This run uses the IHP SG13G2 PDK with a modified .lib file. The gates' delay, capacitance and power values were changed, so the results differ from those of the original IHP SG13G2. The other PDK files (.lef, .gds, wire RC) are unchanged.

## src/rtl/rle_byte_packer.sv

```systemverilog
// Pixel-to-byte packer: raw pixels or RLE records (count byte + pixel bytes MSB first); LINE_MARKER_EN adds a 0x00 after each RLE line.
// Latency: first output byte is valid the cycle after the pixel that closes a record (raw: after every pixel).
// Backpressure: o_ready drops while bytes are emitted; o_byte/o_valid hold steady while i_ready is low.
module rle_byte_packer #(
    parameter int PIXEL_WIDTH = 16,
    parameter int FRAME_WIDTH = 640,
    parameter int MAX_RUN     = 255
) (
    input  logic                   CLK,
    input  logic                   RST,
    input  logic [PIXEL_WIDTH-1:0] i_pixel,
    input  logic                   i_valid,
    output logic                   o_ready,
    input  logic                   i_mode,
    output logic [7:0]             o_byte,
    output logic                   o_valid,
    input  logic                   i_ready,
    output logic                   o_line_done
);

    localparam int          NB      = PIXEL_WIDTH / 8;
    localparam logic [1:0]  LAST_B  = 2'(NB - 1);
    localparam int          CW      = (FRAME_WIDTH > 1) ? $clog2(FRAME_WIDTH) : 1;
    localparam logic [CW-1:0] LAST_COL = CW'(FRAME_WIDTH - 1);
    localparam logic [7:0]  MAX_CNT = 8'(MAX_RUN);
`ifdef LINE_MARKER_EN
    localparam bit          MARKER  = 1'b1;
`else
    localparam bit          MARKER  = 1'b0;
`endif

    typedef enum logic [2:0] {
        IDLE      = 3'd0,
        ACCUM     = 3'd1,
        EMIT_CNT  = 3'd2,
        EMIT_PIX  = 3'd3,
        EMIT_MARK = 3'd4
    } state_t;

    state_t                 state, state_n;
    logic [CW-1:0]          col, col_n;
    logic                   line_mode, line_mode_n;
    logic [PIXEL_WIDTH-1:0] run_pix, run_pix_n;   // also the byte shifter for the pixel being emitted
    logic [7:0]             run_cnt, run_cnt_n;
    logic                   pend_vld, pend_vld_n;
    logic [PIXEL_WIDTH-1:0] pend_pix, pend_pix_n;
    logic                   eol, eol_n;
    logic [1:0]             bidx, bidx_n;
    logic                   done_n;
    logic                   cur_mode;
    logic                   last_col;

    // State and datapath registers; reset drops any held run or partial line.
    always_ff @(posedge CLK) begin
        if (RST) begin
            state       <= IDLE;
            col         <= '0;
            line_mode   <= 1'b0;
            run_pix     <= '0;
            run_cnt     <= 8'd0;
            pend_vld    <= 1'b0;
            pend_pix    <= '0;
            eol         <= 1'b0;
            bidx        <= 2'd0;
            o_line_done <= 1'b0;
        end else begin
            state       <= state_n;
            col         <= col_n;
            line_mode   <= line_mode_n;
            run_pix     <= run_pix_n;
            run_cnt     <= run_cnt_n;
            pend_vld    <= pend_vld_n;
            pend_pix    <= pend_pix_n;
            eol         <= eol_n;
            bidx        <= bidx_n;
            o_line_done <= done_n;
        end
    end

    // Next-state, run accumulation and byte output selection.
    always_comb begin
        state_n     = state;
        col_n       = col;
        line_mode_n = line_mode;
        run_pix_n   = run_pix;
        run_cnt_n   = run_cnt;
        pend_vld_n  = pend_vld;
        pend_pix_n  = pend_pix;
        eol_n       = eol;
        bidx_n      = bidx;
        done_n      = 1'b0;
        cur_mode    = (col == '0) ? i_mode : line_mode;
        last_col    = (col == LAST_COL);

        o_ready = (state == IDLE) || (state == ACCUM);
        o_valid = (state == EMIT_CNT) || (state == EMIT_PIX) || (state == EMIT_MARK);
        case (state)
            EMIT_CNT: o_byte = run_cnt;
            EMIT_PIX: o_byte = run_pix[PIXEL_WIDTH-1 -: 8];
            default:  o_byte = 8'h00;
        endcase

        // Pixel intake: the mode is only taken from i_mode at column 0.
        if (o_ready && i_valid) begin
            line_mode_n = cur_mode;
            col_n       = last_col ? '0 : col + CW'(1);
            eol_n       = last_col;
            if (!cur_mode) begin
                run_pix_n = i_pixel;
                bidx_n    = 2'd0;
                state_n   = EMIT_PIX;
            end else if (state == IDLE) begin
                run_pix_n = i_pixel;
                run_cnt_n = 8'd1;
                state_n   = last_col ? EMIT_CNT : ACCUM;
            end else if ((i_pixel == run_pix) && (run_cnt < MAX_CNT)) begin
                run_cnt_n = run_cnt + 8'd1;
                state_n   = last_col ? EMIT_CNT : ACCUM;
            end else begin
                pend_vld_n = 1'b1;
                pend_pix_n = i_pixel;
                state_n    = EMIT_CNT;
            end
        end

        // Byte emission: advance only when the byte is taken downstream.
        if (o_valid && i_ready) begin
            case (state)
                EMIT_CNT: begin
                    bidx_n  = 2'd0;
                    state_n = EMIT_PIX;
                end
                EMIT_PIX: begin
                    run_pix_n = run_pix << 8;
                    bidx_n    = bidx + 2'd1;
                    if (bidx == LAST_B) begin
                        if (line_mode && pend_vld) begin
                            run_pix_n  = pend_pix;
                            run_cnt_n  = 8'd1;
                            pend_vld_n = 1'b0;
                            state_n    = eol ? EMIT_CNT : ACCUM;
                        end else if (eol && line_mode && MARKER) begin
                            state_n = EMIT_MARK;
                        end else if (eol) begin
                            eol_n   = 1'b0;
                            done_n  = 1'b1;
                            state_n = IDLE;
                        end else begin
                            state_n = IDLE;
                        end
                    end
                end
                EMIT_MARK: begin
                    eol_n   = 1'b0;
                    done_n  = 1'b1;
                    state_n = IDLE;
                end
                default: ;
            endcase
        end
    end

endmodule

```

## config.mk

```make
export PLATFORM = ihp-sg13g2
export DESIGN_NAME = rle_byte_packer
export DESIGN_NICKNAME = d
export VERILOG_FILES = /design/src/rtl/rle_byte_packer.sv
export SDC_FILE = /design/constraint.sdc
export NUM_CORES = 1
export LEC_CHECK = 0
export ABC_AREA = 1
export BUFFER_PORTS_ARGS = -buffer_cell sg13g2_buf_2
export CORE_MARGIN = 20
export CORE_UTILIZATION = 35
export DETAILED_ROUTE_END_ITERATION = 7
export HOLD_SLACK_MARGIN = 0.15
export LIB_FILES = /design/modified/sg13g2_stdcell_typ_1p20V_25C.lib
export PLACE_DENSITY = 0.64
export SYNTH_ARGS = -nofsm -noshare
export SYNTH_HDL_FRONTEND = slang
export SYNTH_SLANG_ARGS = --single-unit
export TNS_END_PERCENT = 50
```

## constraint.sdc

```tcl
create_clock -name CLK -period 1.19 [get_ports CLK]
set_input_delay 0.238 -clock CLK [delete_from_list [all_inputs] [get_ports CLK]]
set_output_delay 0.238 -clock CLK [all_outputs]
set_load 0.02 [all_outputs]
```

## ihp-sg13g2_excerpts/config.mk

```make
# From ihp-sg13g2/config.mk (excerpt)
# The design's config.mk overrides what is set with ?=.
export DONT_USE_CELLS += \
sg13g2_lgcp_1 \
sg13g2_sighold \
sg13g2_slgcp_1 \
sg13g2_dfrbp_2
export IO_PLACER_V ?= Metal2
export IO_PLACER_H ?= Metal3
export CORE_MARGIN ?= 17.5
export PLACE_DENSITY ?= 0.65
export MIN_ROUTING_LAYER    ?= Metal2
export MAX_ROUTING_LAYER    ?= Metal5
```

## ihp-sg13g2_excerpts/tech.lef

```lef
# From ihp-sg13g2/lef/sg13g2_tech.lef (excerpt)
LAYER Metal2
  TYPE ROUTING ;
  DIRECTION VERTICAL ;
  PITCH 0.48 ;
  WIDTH 0.20 ;
END Metal2
LAYER Metal3
  TYPE ROUTING ;
  DIRECTION HORIZONTAL ;
  PITCH 0.42 ;
  WIDTH 0.20 ;
END Metal3
LAYER Metal4
  TYPE ROUTING ;
  DIRECTION VERTICAL ;
  PITCH 0.48 ;
  WIDTH 0.20 ;
END Metal4
LAYER Metal5
  TYPE ROUTING ;
  DIRECTION HORIZONTAL ;
  PITCH 0.42 ;
  WIDTH 0.20 ;
END Metal5
# From ihp-sg13g2/lef/sg13g2_stdcell.lef (excerpt)
SITE CoreSite
  CLASS CORE ;
  SIZE 0.48 BY 3.78 ;
END CoreSite
```

## ihp-sg13g2_excerpts/setRC.tcl

```tcl
# From ihp-sg13g2/setRC.tcl (excerpt)
# Resistance in kohm and capacitance in pF, per um of wire. Final timing uses extracted values instead.
set_layer_rc -layer Metal2 -resistance 2.53519E-03 -capacitance 1.69121E-04
set_layer_rc -layer Metal3 -resistance 1.54329E-03 -capacitance 1.82832E-04
set_layer_rc -layer Metal4 -resistance 6.31424E-04 -capacitance 1.66454E-04
set_layer_rc -layer Metal5 -resistance 6.84051E-04 -capacitance 8.57431E-05
set_wire_rc -signal -resistance 2.07259E-03 -capacitance 1.73072E-04
set_wire_rc -clock -resistance 2.48603E-03 -capacitance 1.44812E-04
```

## ihp-sg13g2_excerpts/modified/cells.lib

```liberty
/* modified .lib (not the original values) */
/* An excerpt, not the whole library; the values are the modified ones that the flow read. Cells:
   for some kinds of gate, the type with the most total area after synthesis. Some cells of the
   worst setup path after layout are included. Some of that path's arcs have their delay table, with
   only the index points near the path's slews and loads. Of an arc's conditions, only those that
   set its delay on the path are kept. The other tables are samples, cut to their first index
   points. Everything else is left out. */
/* /design/modified/sg13g2_stdcell_typ_1p20V_25C.lib (modified) */
library (sg13g2_stdcell_typ_1p20V_25C) {
  delay_model : table_lookup;
  capacitive_load_unit (1,pf);
  leakage_power_unit : "1pW";
  time_unit : "1ns";
  voltage_unit : "1V";
  input_threshold_pct_fall : 50;
  input_threshold_pct_rise : 50;
  nom_voltage : 1.2;
  output_threshold_pct_fall : 50;
  output_threshold_pct_rise : 50;
  slew_lower_threshold_pct_fall : 20;
  slew_lower_threshold_pct_rise : 20;
  slew_upper_threshold_pct_fall : 80;
  slew_upper_threshold_pct_rise : 80;
  power_lut_template (POWER_7x7ds1) {
    variable_1 : input_transition_time;
    variable_2 : total_output_net_capacitance;
  }
  lu_table_template (TIMING_DELAY_7x7ds1) {
    variable_1 : input_net_transition;
    variable_2 : total_output_net_capacitance;
  }
  power_lut_template (passive_POWER_7x1ds1) {
    variable_1 : input_transition_time;
  }
  cell (sg13g2_a21oi_2) {
    area : 14.5152;
    cell_leakage_power : 141.947;
    pin (Y) {
      direction : "output";
      function : "!((A1*A2)+B1)";
      max_capacitance : 0.6;
      timing () {
        related_pin : "B1";
        timing_sense : negative_unate;
        timing_type : combinational;
        when : "(A1 * !A2)";
        cell_rise (TIMING_DELAY_7x7ds1) {
          index_1 ("0.0186, 0.0966");
          index_2 ("0.001, 0.0468, 0.078");
          values ( \
            "0.0414052, 0.182514, 0.275764", \
            "0.0680359, 0.218807, 0.312297" \
          );
        }
      }
    }
    pin (A1) {
      direction : "input";
      capacitance : 0.00552239;
    }
    pin (A2) {
      direction : "input";
      capacitance : 0.00577627;
    }
    pin (B1) {
      direction : "input";
      capacitance : 0.0053581;
    }
  }
  cell (sg13g2_buf_1) {
    area : 7.2576;
    pin (X) {
      direction : "output";
      function : "A";
      max_capacitance : 0.3;
      timing () {
        related_pin : "A";
        timing_sense : positive_unate;
        timing_type : combinational;
        cell_rise (TIMING_DELAY_7x7ds1) {
          index_1 ("0.0186, 0.0966, 0.174");
          index_2 ("0.001, 0.0234");
          values ( \
            "0.0357846, 0.0830268", \
            "0.0597415, 0.107444", \
            "0.0747274, 0.122961" \
          );
        }
      }
    }
    pin (A) {
      direction : "input";
      capacitance : 0.0014712;
    }
  }
  cell (sg13g2_buf_8) {
    area : 23.5872;
    cell_leakage_power : 651.129;
    pin (X) {
      direction : "output";
      function : "A";
      max_capacitance : 2.4;
    }
    pin (A) {
      direction : "input";
      capacitance : 0.00556776;
    }
  }
  cell (sg13g2_dfrbpq_1) {
    area : 48.9888;
    cell_leakage_power : 423.728;
    pin (Q) {
      direction : "output";
      function : "IQ";
      max_capacitance : 0.3;
      timing () {
        related_pin : "CLK";
        timing_sense : non_unate;
        timing_type : rising_edge;
        cell_rise (TIMING_DELAY_7x7ds1) {
          index_1 ("0.0186, 0.0966, 0.174");
          index_2 ("0.0234, 0.039, 0.0648");
          values ( \
            "0.186107, 0.222492, 0.282863", \
            "0.21815, 0.254633, 0.314703", \
            "0.23961, 0.276084, 0.336144" \
          );
        }
      }
    }
    pin (CLK) {
      direction : "input";
      capacitance : 0.00232653;
      internal_power () {
        rise_power (passive_POWER_7x1ds1) {
          index_1 ("0.0186, 0.0966");
          values ( \
            "0.0135876, 0.0131124" \
          );
        }
      }
    }
    pin (D) {
      direction : "input";
      capacitance : 0.00119248;
    }
    pin (RESET_B) {
      direction : "input";
      capacitance : 0.00427279;
    }
    ff (IQ,IQN) {
      clear : "RESET_B'";
      clocked_on : "CLK";
      next_state : "D";
    }
  }
  cell (sg13g2_inv_1) {
    area : 5.4432;
    cell_leakage_power : 34.6518;
    pin (Y) {
      direction : "output";
      function : "!(A)";
      max_capacitance : 0.3;
    }
    pin (A) {
      direction : "input";
      capacitance : 0.00263805;
    }
  }
  cell (sg13g2_inv_2) {
    area : 7.2576;
    pin (Y) {
      direction : "output";
      function : "!(A)";
      max_capacitance : 0.6;
      timing () {
        related_pin : "A";
        timing_sense : negative_unate;
        timing_type : combinational;
        cell_rise (TIMING_DELAY_7x7ds1) {
          index_1 ("0.0186, 0.0966");
          index_2 ("0.001, 0.0468");
          values ( \
            "0.0207429, 0.0977904", \
            "0.0390497, 0.146991" \
          );
        }
      }
    }
    pin (A) {
      direction : "input";
      capacitance : 0.00522089;
    }
  }
  cell (sg13g2_nand2_1) {
    area : 7.2576;
    cell_leakage_power : 63.3716;
    pin (Y) {
      direction : "output";
      function : "!(A*B)";
      max_capacitance : 0.3;
      internal_power () {
        related_pin : "B";
        rise_power (POWER_7x7ds1) {
          index_1 ("0.0186, 0.0966, 0.174");
          index_2 ("0.001, 0.0234");
          values ( \
            "0.00199488, 0.00214576", \
            "0.00183887, 0.00200654", \
            "0.00195784, 0.00194348" \
          );
        }
      }
    }
    pin (A) {
      direction : "input";
      capacitance : 0.00291479;
    }
    pin (B) {
      direction : "input";
      capacitance : 0.0030079;
    }
  }
  cell (sg13g2_nand3_1) {
    area : 9.072;
    pin (Y) {
      direction : "output";
      function : "!(A*B*C)";
      max_capacitance : 0.3;
      timing () {
        related_pin : "C";
        timing_sense : negative_unate;
        timing_type : combinational;
        cell_rise (TIMING_DELAY_7x7ds1) {
          index_1 ("0.0186, 0.0966, 0.174, 0.3294");
          index_2 ("0.001, 0.0234, 0.039");
          values ( \
            "0.0213429, 0.065208, 0.0948199", \
            "0.0419924, 0.0949226, 0.125151", \
            "0.0539102, 0.119135, 0.152324", \
            "0.0698061, 0.157485, 0.198408" \
          );
        }
      }
    }
    pin (A) {
      direction : "input";
      capacitance : 0.00290857;
    }
    pin (B) {
      direction : "input";
      capacitance : 0.00303958;
    }
    pin (C) {
      direction : "input";
      capacitance : 0.00300896;
    }
  }
  cell (sg13g2_nor2_1) {
    area : 7.2576;
    cell_leakage_power : 82.9235;
    pin (Y) {
      direction : "output";
      function : "!(A+B)";
      max_capacitance : 0.3;
    }
    pin (A) {
      direction : "input";
      capacitance : 0.00231092;
    }
    pin (B) {
      direction : "input";
      capacitance : 0.00221849;
    }
  }
  cell (sg13g2_nor2_2) {
    area : 10.8864;
    pin (Y) {
      direction : "output";
      function : "!(A+B)";
      max_capacitance : 0.3;
      timing () {
        related_pin : "A";
        timing_sense : negative_unate;
        timing_type : combinational;
        cell_rise (TIMING_DELAY_7x7ds1) {
          index_1 ("0.0186, 0.0966");
          index_2 ("0.001, 0.0234, 0.039");
          values ( \
            "0.0342733, 0.0923966, 0.131857", \
            "0.0545734, 0.119101, 0.159254" \
          );
        }
      }
    }
    pin (A) {
      direction : "input";
      capacitance : 0.00441052;
    }
    pin (B) {
      direction : "input";
      capacitance : 0.00425928;
    }
  }
  cell (sg13g2_o21ai_1) {
    area : 9.072;
    cell_leakage_power : 81.0496;
    pin (Y) {
      direction : "output";
      function : "!((A1+A2)*B1)";
      max_capacitance : 0.3;
      timing () {
        related_pin : "A2";
        timing_sense : negative_unate;
        timing_type : combinational;
        cell_fall (TIMING_DELAY_7x7ds1) {
          index_1 ("0.0186, 0.0966, 0.174");
          index_2 ("0.001, 0.0234, 0.039");
          values ( \
            "0.0239867, 0.0815405, 0.120695", \
            "0.038165, 0.102932, 0.142592", \
            "0.0459155, 0.120568, 0.162107" \
          );
        }
      }
      internal_power () {
        related_pin : "B1";
        rise_power (POWER_7x7ds1) {
          index_1 ("0.0186, 0.0966, 0.174");
          index_2 ("0.001, 0.0234");
          values ( \
            "0.00281361, 0.00366683", \
            "0.00255881, 0.0032747", \
            "0.00280515, 0.00303438" \
          );
        }
      }
    }
    pin (A1) {
      direction : "input";
      capacitance : 0.00306811;
    }
    pin (A2) {
      direction : "input";
      capacitance : 0.00303995;
    }
    pin (B1) {
      direction : "input";
      capacitance : 0.00292076;
    }
  }
  cell (sg13g2_tiehi) {
    area : 7.2576;
    cell_leakage_power : 30.1944;
    pin (L_HI) {
      direction : "output";
      function : "1";
    }
  }
  cell (sg13g2_xnor2_1) {
    area : 14.5152;
    cell_leakage_power : 103.227;
    pin (Y) {
      direction : "output";
      function : "!(A^B)";
      max_capacitance : 0.3;
      timing () {
        related_pin : "A";
        timing_sense : non_unate;
        timing_type : combinational;
        cell_rise (TIMING_DELAY_7x7ds1) {
          index_1 ("0.0186, 0.0966");
          index_2 ("0.001, 0.0234, 0.039");
          values ( \
            "0.0380773, 0.13049, 0.193443", \
            "0.0573565, 0.153008, 0.216215" \
          );
        }
      }
    }
    pin (A) {
      direction : "input";
      capacitance : 0.00399147;
    }
    pin (B) {
      direction : "input";
      capacitance : 0.0036127;
    }
  }
}
```

# results with the modified .lib
# The excerpt's cells in the synthesized netlist
synth_cells_by_type:
  columns: ["lib_cell", "n", "total_area_um2"]
  rows:
  - ["dfrbpq_1", 59, 2890.3]
  - ["nand2_1", 121, 878.2]
  - ["o21ai_1", 64, 580.6]
  - ["inv_1", 70, 381.0]
  - ["nand3_1", 30, 272.2]
  - ["nor2_1", 36, 261.3]
  - ["buf_8", 10, 235.9]
  - ["a21oi_2", 13, 188.7]
  - ["nor2_2", 17, 185.1]
  - ["xnor2_1", 12, 174.2]
  - ["buf_1", 8, 58.1]
  - ["inv_2", 3, 21.8]
  - ["tiehi", 1, 7.3]
  - ["other types (13)", 67, 718.5]
  - ["total", 511, 6853.0]

# Worst setup path after layout, arc by arc
# Extracted parasitics: loads include the wires, and delays are computed at the effective capacitance, not at the whole load.
layout_path_start:
  path_kind: "register -> register"
  launch_clock_arrival_ns: 0.1683
layout_arcs:
  columns: ["lib_cell", "pins", "edge_in_out", "input_wire_delay_ns", "input_transition_ns", "output_load_pF", "cell_delay_ns"]
  rows:
  - ["dfrbpq_1", "CLK -> Q", "rise -> rise", 0.0000, 0.0161, 0.0259, 0.1905]
  - ["nand3_1", "B -> Y", "rise -> fall", 0.0004, 0.0931, 0.0110, 0.0968]
  - ["inv_2", "A -> Y", "fall -> rise", 0.0001, 0.0786, 0.0108, 0.0563]
  - ["nand3_1", "A -> Y", "rise -> fall", 0.0001, 0.0447, 0.0150, 0.0953]
  - ["nand3_1", "C -> Y", "fall -> rise", 0.0002, 0.0998, 0.0084, 0.0602]
  - ["o21ai_1", "A2 -> Y", "rise -> fall", 0.0001, 0.0447, 0.0195, 0.0780]
  - ["nor2_2", "A -> Y", "fall -> rise", 0.0004, 0.0852, 0.0055, 0.0644]
  - ["buf_2", "A -> X", "rise -> rise", 0.0001, 0.0449, 0.0193, 0.0695]
  - ["buf_1", "A -> X", "rise -> rise", 0.0004, 0.0359, 0.0095, 0.0590]
  - ["buf_1", "A -> X", "rise -> rise", 0.0000, 0.0342, 0.0229, 0.0866]
  - ["o21ai_1", "A2 -> Y", "rise -> fall", 0.0003, 0.0719, 0.0068, 0.0500]
  - ["a21oi_2", "B1 -> Y", "fall -> rise", 0.0001, 0.0392, 0.0025, 0.0532]
layout_capture:
  arrival_ns: 1.1303
  t_required_ns: 1.2546
  setup_slack_ns: 0.1243

# results with the modified .lib
==> out/summary.log <==
qor: route.post_drt_via_cell_ratio 5.349
qor: grt.grt.overflow.total 0
qor: timing.setup_ws 124.3 ps
qor: place.place_area 7399 um2
qor: timing.achievable-frequency 0.9384 GHz
qor: floorplanning.chipWidth 179.9 um
qor: grt.first_global_vias 3377
qor: logic_synthesis.post_synth_instance_area 6853 um2
qor: grt.globalRouteTotalUtil 0.05836
qor: logic_synthesis.syn_inst 511
qor: finish.antenna_cells 0
qor: critical_path.critical_path_class reg -> reg
qor: logic_synthesis.synth.distinct_cells 26
qor: finish.final_design_area_no_fill 8248 um2
qor: place.place.detailed.hpwl 10.43 mm
qor: critical_path.critical-path-slowest-cell sg13g2_dfrbpq_1
qor: critical_path.crit_chain nand3_1 -> inv_2 -> nand3_1 -> nand3_1 -> o21ai_1 -> nor2_2 -> buf_2 -> buf_1 -> buf_1 -> o21ai_1 -> a21oi_2
qor: timing.final_setup_violating_endpoints 0
qor: place.number_of_buffers_inserted_by_port_buffering 31
qor: power_and_ir_drop.power.switching_fraction 0.1411
qor: grt.grt_antenna_before_repair 0
qor: floorplanning.die_area 32370 um2
qor: hold_path.min_delay_path_depth 2
qor: critical_path.reg2reg_depth 11
qor: route.wirelength 13.08 mm
qor: power_and_ir_drop.pwr-share-comb 0.114
qor: power_and_ir_drop.total_switching_power 1.302 mW
qor: route.detail_route.drc_violations 0
qor: finish.finish.cell_count_without_fillers 631
qor: cts.clkSinkCount 59
qor: route.drt_pre_antenna_iters 4
qor: timing.finalHoldViolations 0
qor: floorplanning.rows 36
qor: status.status finished, violations left
qor: floorplanning.chipHeight 179.9 um
qor: floorplanning.fp.coreArea 19010 um2
qor: logic_synthesis.post_synthesis_mean_instance_area 13.41 um2
qor: floorplanning.initial_utilization 0.3605
qor: finish.final_core_utilization 0.4339
qor: hold_path.worst_hold_path_type in -> reg
qor: critical_path.timing.critical_path.slowest_cell_delay 190 ps
qor: finish.post_route_cells_drive_above_1_share 0.1664
qor: timing.number_of_max_fanout_violations_in_the_final_report 1
qor: finish.nFillCells 1228
qor: timing.grt_setup_unrepaired false
qor: cts.clock_root_cell sg13g2_buf_8
qor: place.place_congestion 0.4737
qor: power_and_ir_drop.power-per-cell-area 1119 nW/um2
qor: grt.pin_count_of_the_biggest_net_entering_global_routing 17
qor: logic_synthesis.share_of_synthesized_area_occupied_by_flip_flops_and_latches 0.4218
qor: logic_synthesis.yosys-top-cells-area sg13g2_dfrbpq_1, sg13g2_nand2_1, sg13g2_o21ai_1
qor: timing.max_slew.worst_pin.slew 346.1 ps
qor: route.ant_nets 0
qor: route.number_of_vias_after_detailed_routing 3375
qor: finish.finish.net_count 649
qor: floorplanning.nWellTaps 0
qor: critical_path.critical_path_peak_fanout 5
qor: power_and_ir_drop.worst_ir_drop_vdd 0.04201 V
qor: cts.insertion_delay_to_the_later_sink_of_the_worst_skew_pair 170 ps
qor: critical_path.cp.required 1250 ps
qor: cts.ctsLongestPathBuffers 2
qor: timing.fin_hold_ws 211.2 ps
qor: logic_synthesis.warnings_from_yosys 1
qor: timing.fin_crit_sh 0.8955
qor: logic_synthesis.ys_dominant_reg_cell sg13g2_dfrbpq_1
qor: critical_path.cp-end-kind flip-flop
qor: power_and_ir_drop.p_leak 399.5 nW
qor: cts.numCtsBuffers 17
qor: job.cap_viol_max_count 0
qor: floorplanning.io_pins 32
qor: power_and_ir_drop.intPower 7.926 mW
qor: cts.tritoncts done
qor: timing.clock-skew-final 5.629 ps
qor: timing.fin_tns_setup 0 ps
qor: place.dp.cells 606
qor: route.wl_cell 20.74 um
qor: timing.final_period_minus_worst_setup_slack 1066 ps
qor: logic_synthesis.synth_top_area_frac 0.4218
qor: timing.worst_slew_margin_rel 0.8620
qor: grt.grt_first_pass_wirelength 20.85 mm
qor: cts.htree_levels 4
qor: power_and_ir_drop.power.share.sequential 0.410
qor: critical_path.startpoint_type flip-flop
qor: logic_synthesis.post-synth-top-area-cell sg13g2_dfrbpq_1
qor: status.violations_in_the_final_reports max-fanout violations
qor: power_and_ir_drop.clock_power_share 0.476
qor: place.pre_cts_worst_setup_slack 63.15 ps
qor: critical_path.crit_path_frequent_cell sg13g2_nand3_1
qor: critical_path.worst_ep_arrival_time 1130 ps
qor: cts.clock_pin_slew_worst_setup_and_hold_paths 20 ps
qor: logic_synthesis.synth-seq-cells 59
qor: finish.area_growth_from_synthesis_to_final_layout 20.36%
qor: route.drt_iter0_drc 193
qor: power_and_ir_drop.power 9.229 mW
qor: timing.max_slew_violation_count 0
## power groups by stage
stage          clock [mW]  sequential, mW  combinational (mW)
6_report             4.39            3.79                1.05
3_3_place_gp            0            3.80                1.01
3_5_place_dp            0            3.81                1.03
4_1_cts              4.43            3.79                1.04
2_1_floorplan           0            3.75               0.893
5_1_grt              4.52            3.81                1.17
## registers in the layout, indices dropped and copies added (netlist names)
| signal | flops |
|---|---|
| bidx | 2 |
| col | 10 |
| eol | 1 |
| line_mode | 1 |
| o_line_done | 1 |
| pend_pix | 16 |
| pend_vld | 1 |
| run_cnt | 8 |
| run_pix | 16 |
| state | 3 |
## what timing repair did
action,in CTS,in global routing
resized for setup,0,2
hold buffers,0,0
endpoints found under the setup margin,0,14
setup buffers,0,3
## worst max-delay path: cells and delay by family, from the launching register on
| kind | cells | cell delay, ps |
|---|---|---|
| AO/OA/AOI/OAI | 3 | 180 |
| flip-flops | 1 | 190 |
| buffers and inverters | 4 | 280 |
| AND/OR/NAND/NOR | 4 | 320 |
## cells in the final DEF (no fill, tap or decap), types with 18 or more instances in the layout
master,Yosys,layout
sg13g2_dfrbpq_1,59,59
sg13g2_nand3_1,30,30
sg13g2_tiehi,1,59
sg13g2_nor2_1,36,36
sg13g2_buf_2,4,33
sg13g2_a21oi_1,18,18
sg13g2_inv_1,70,69
sg13g2_o21ai_1,64,64
sg13g2_buf_1,8,33
sg13g2_nand2_1,121,121
## final timing paths
check                           startpoint     endpoint  slack (ps)
worst max-delay path            run_cnt[2]  pend_pix[8]         120
worst min-delay path                   RST       col[5]         210
worst max register to register  run_cnt[2]  pend_pix[8]         120
worst min register to register      col[2]       col[2]         250
## final cells by class
type / instances / area (um2) / area share
clock buffer: 22 / 821.9 / 0.09965
inverter: 76 / 437.3 / 0.05301
multi-input combinational: 349 / 3132 / 0.3797
sequential: 59 / 2890 / 0.3504
tie: 59 / 428.2 / 0.05191
timing repair buffer: 66 / 538.9 / 0.06533
## cell families (layout without fill, tap and decap cells)
group                  Yosys count  count (layout)  synth area share
AO/OA/AOI/OAI                   95              95            0.1361
other                            1              59          0.001059
XOR/XNOR                        16              16           0.03389
flip-flops                      59              59            0.4218
AND/OR/NAND/NOR                238             238            0.2870
buffers and inverters          102             164            0.1202
## synth_stat cells (3+ instances only)
master and n:
sg13g2_a21oi_1 18, sg13g2_inv_2 3, sg13g2_nor2b_1 4, sg13g2_nand2b_1 6
sg13g2_inv_4 3, sg13g2_xnor2_1 12, sg13g2_buf_8 10, sg13g2_nand2_1 121
sg13g2_nand2_2 7, sg13g2_a21oi_2 13, sg13g2_nor2_2 17, sg13g2_nor2_1 36
sg13g2_nor3_1 10, sg13g2_nand3_1 30, sg13g2_o21ai_1 64, sg13g2_xor2_1 4
sg13g2_inv_1 70, sg13g2_dfrbpq_1 59, sg13g2_buf_4 4, sg13g2_buf_1 8
sg13g2_buf_2 4
## routing by layer
metal,global-route usage,wire (um),up-vias,part of all wire
Metal5,0,7,-,0.00054
Metal1,-,-,1823,-
Metal3,0.09130,5590,79,0.43
Metal4,0,319,2,0.024
Metal2,0.1485,7166,1471,0.55
Note: power is estimated with default switching activity, not from simulation.
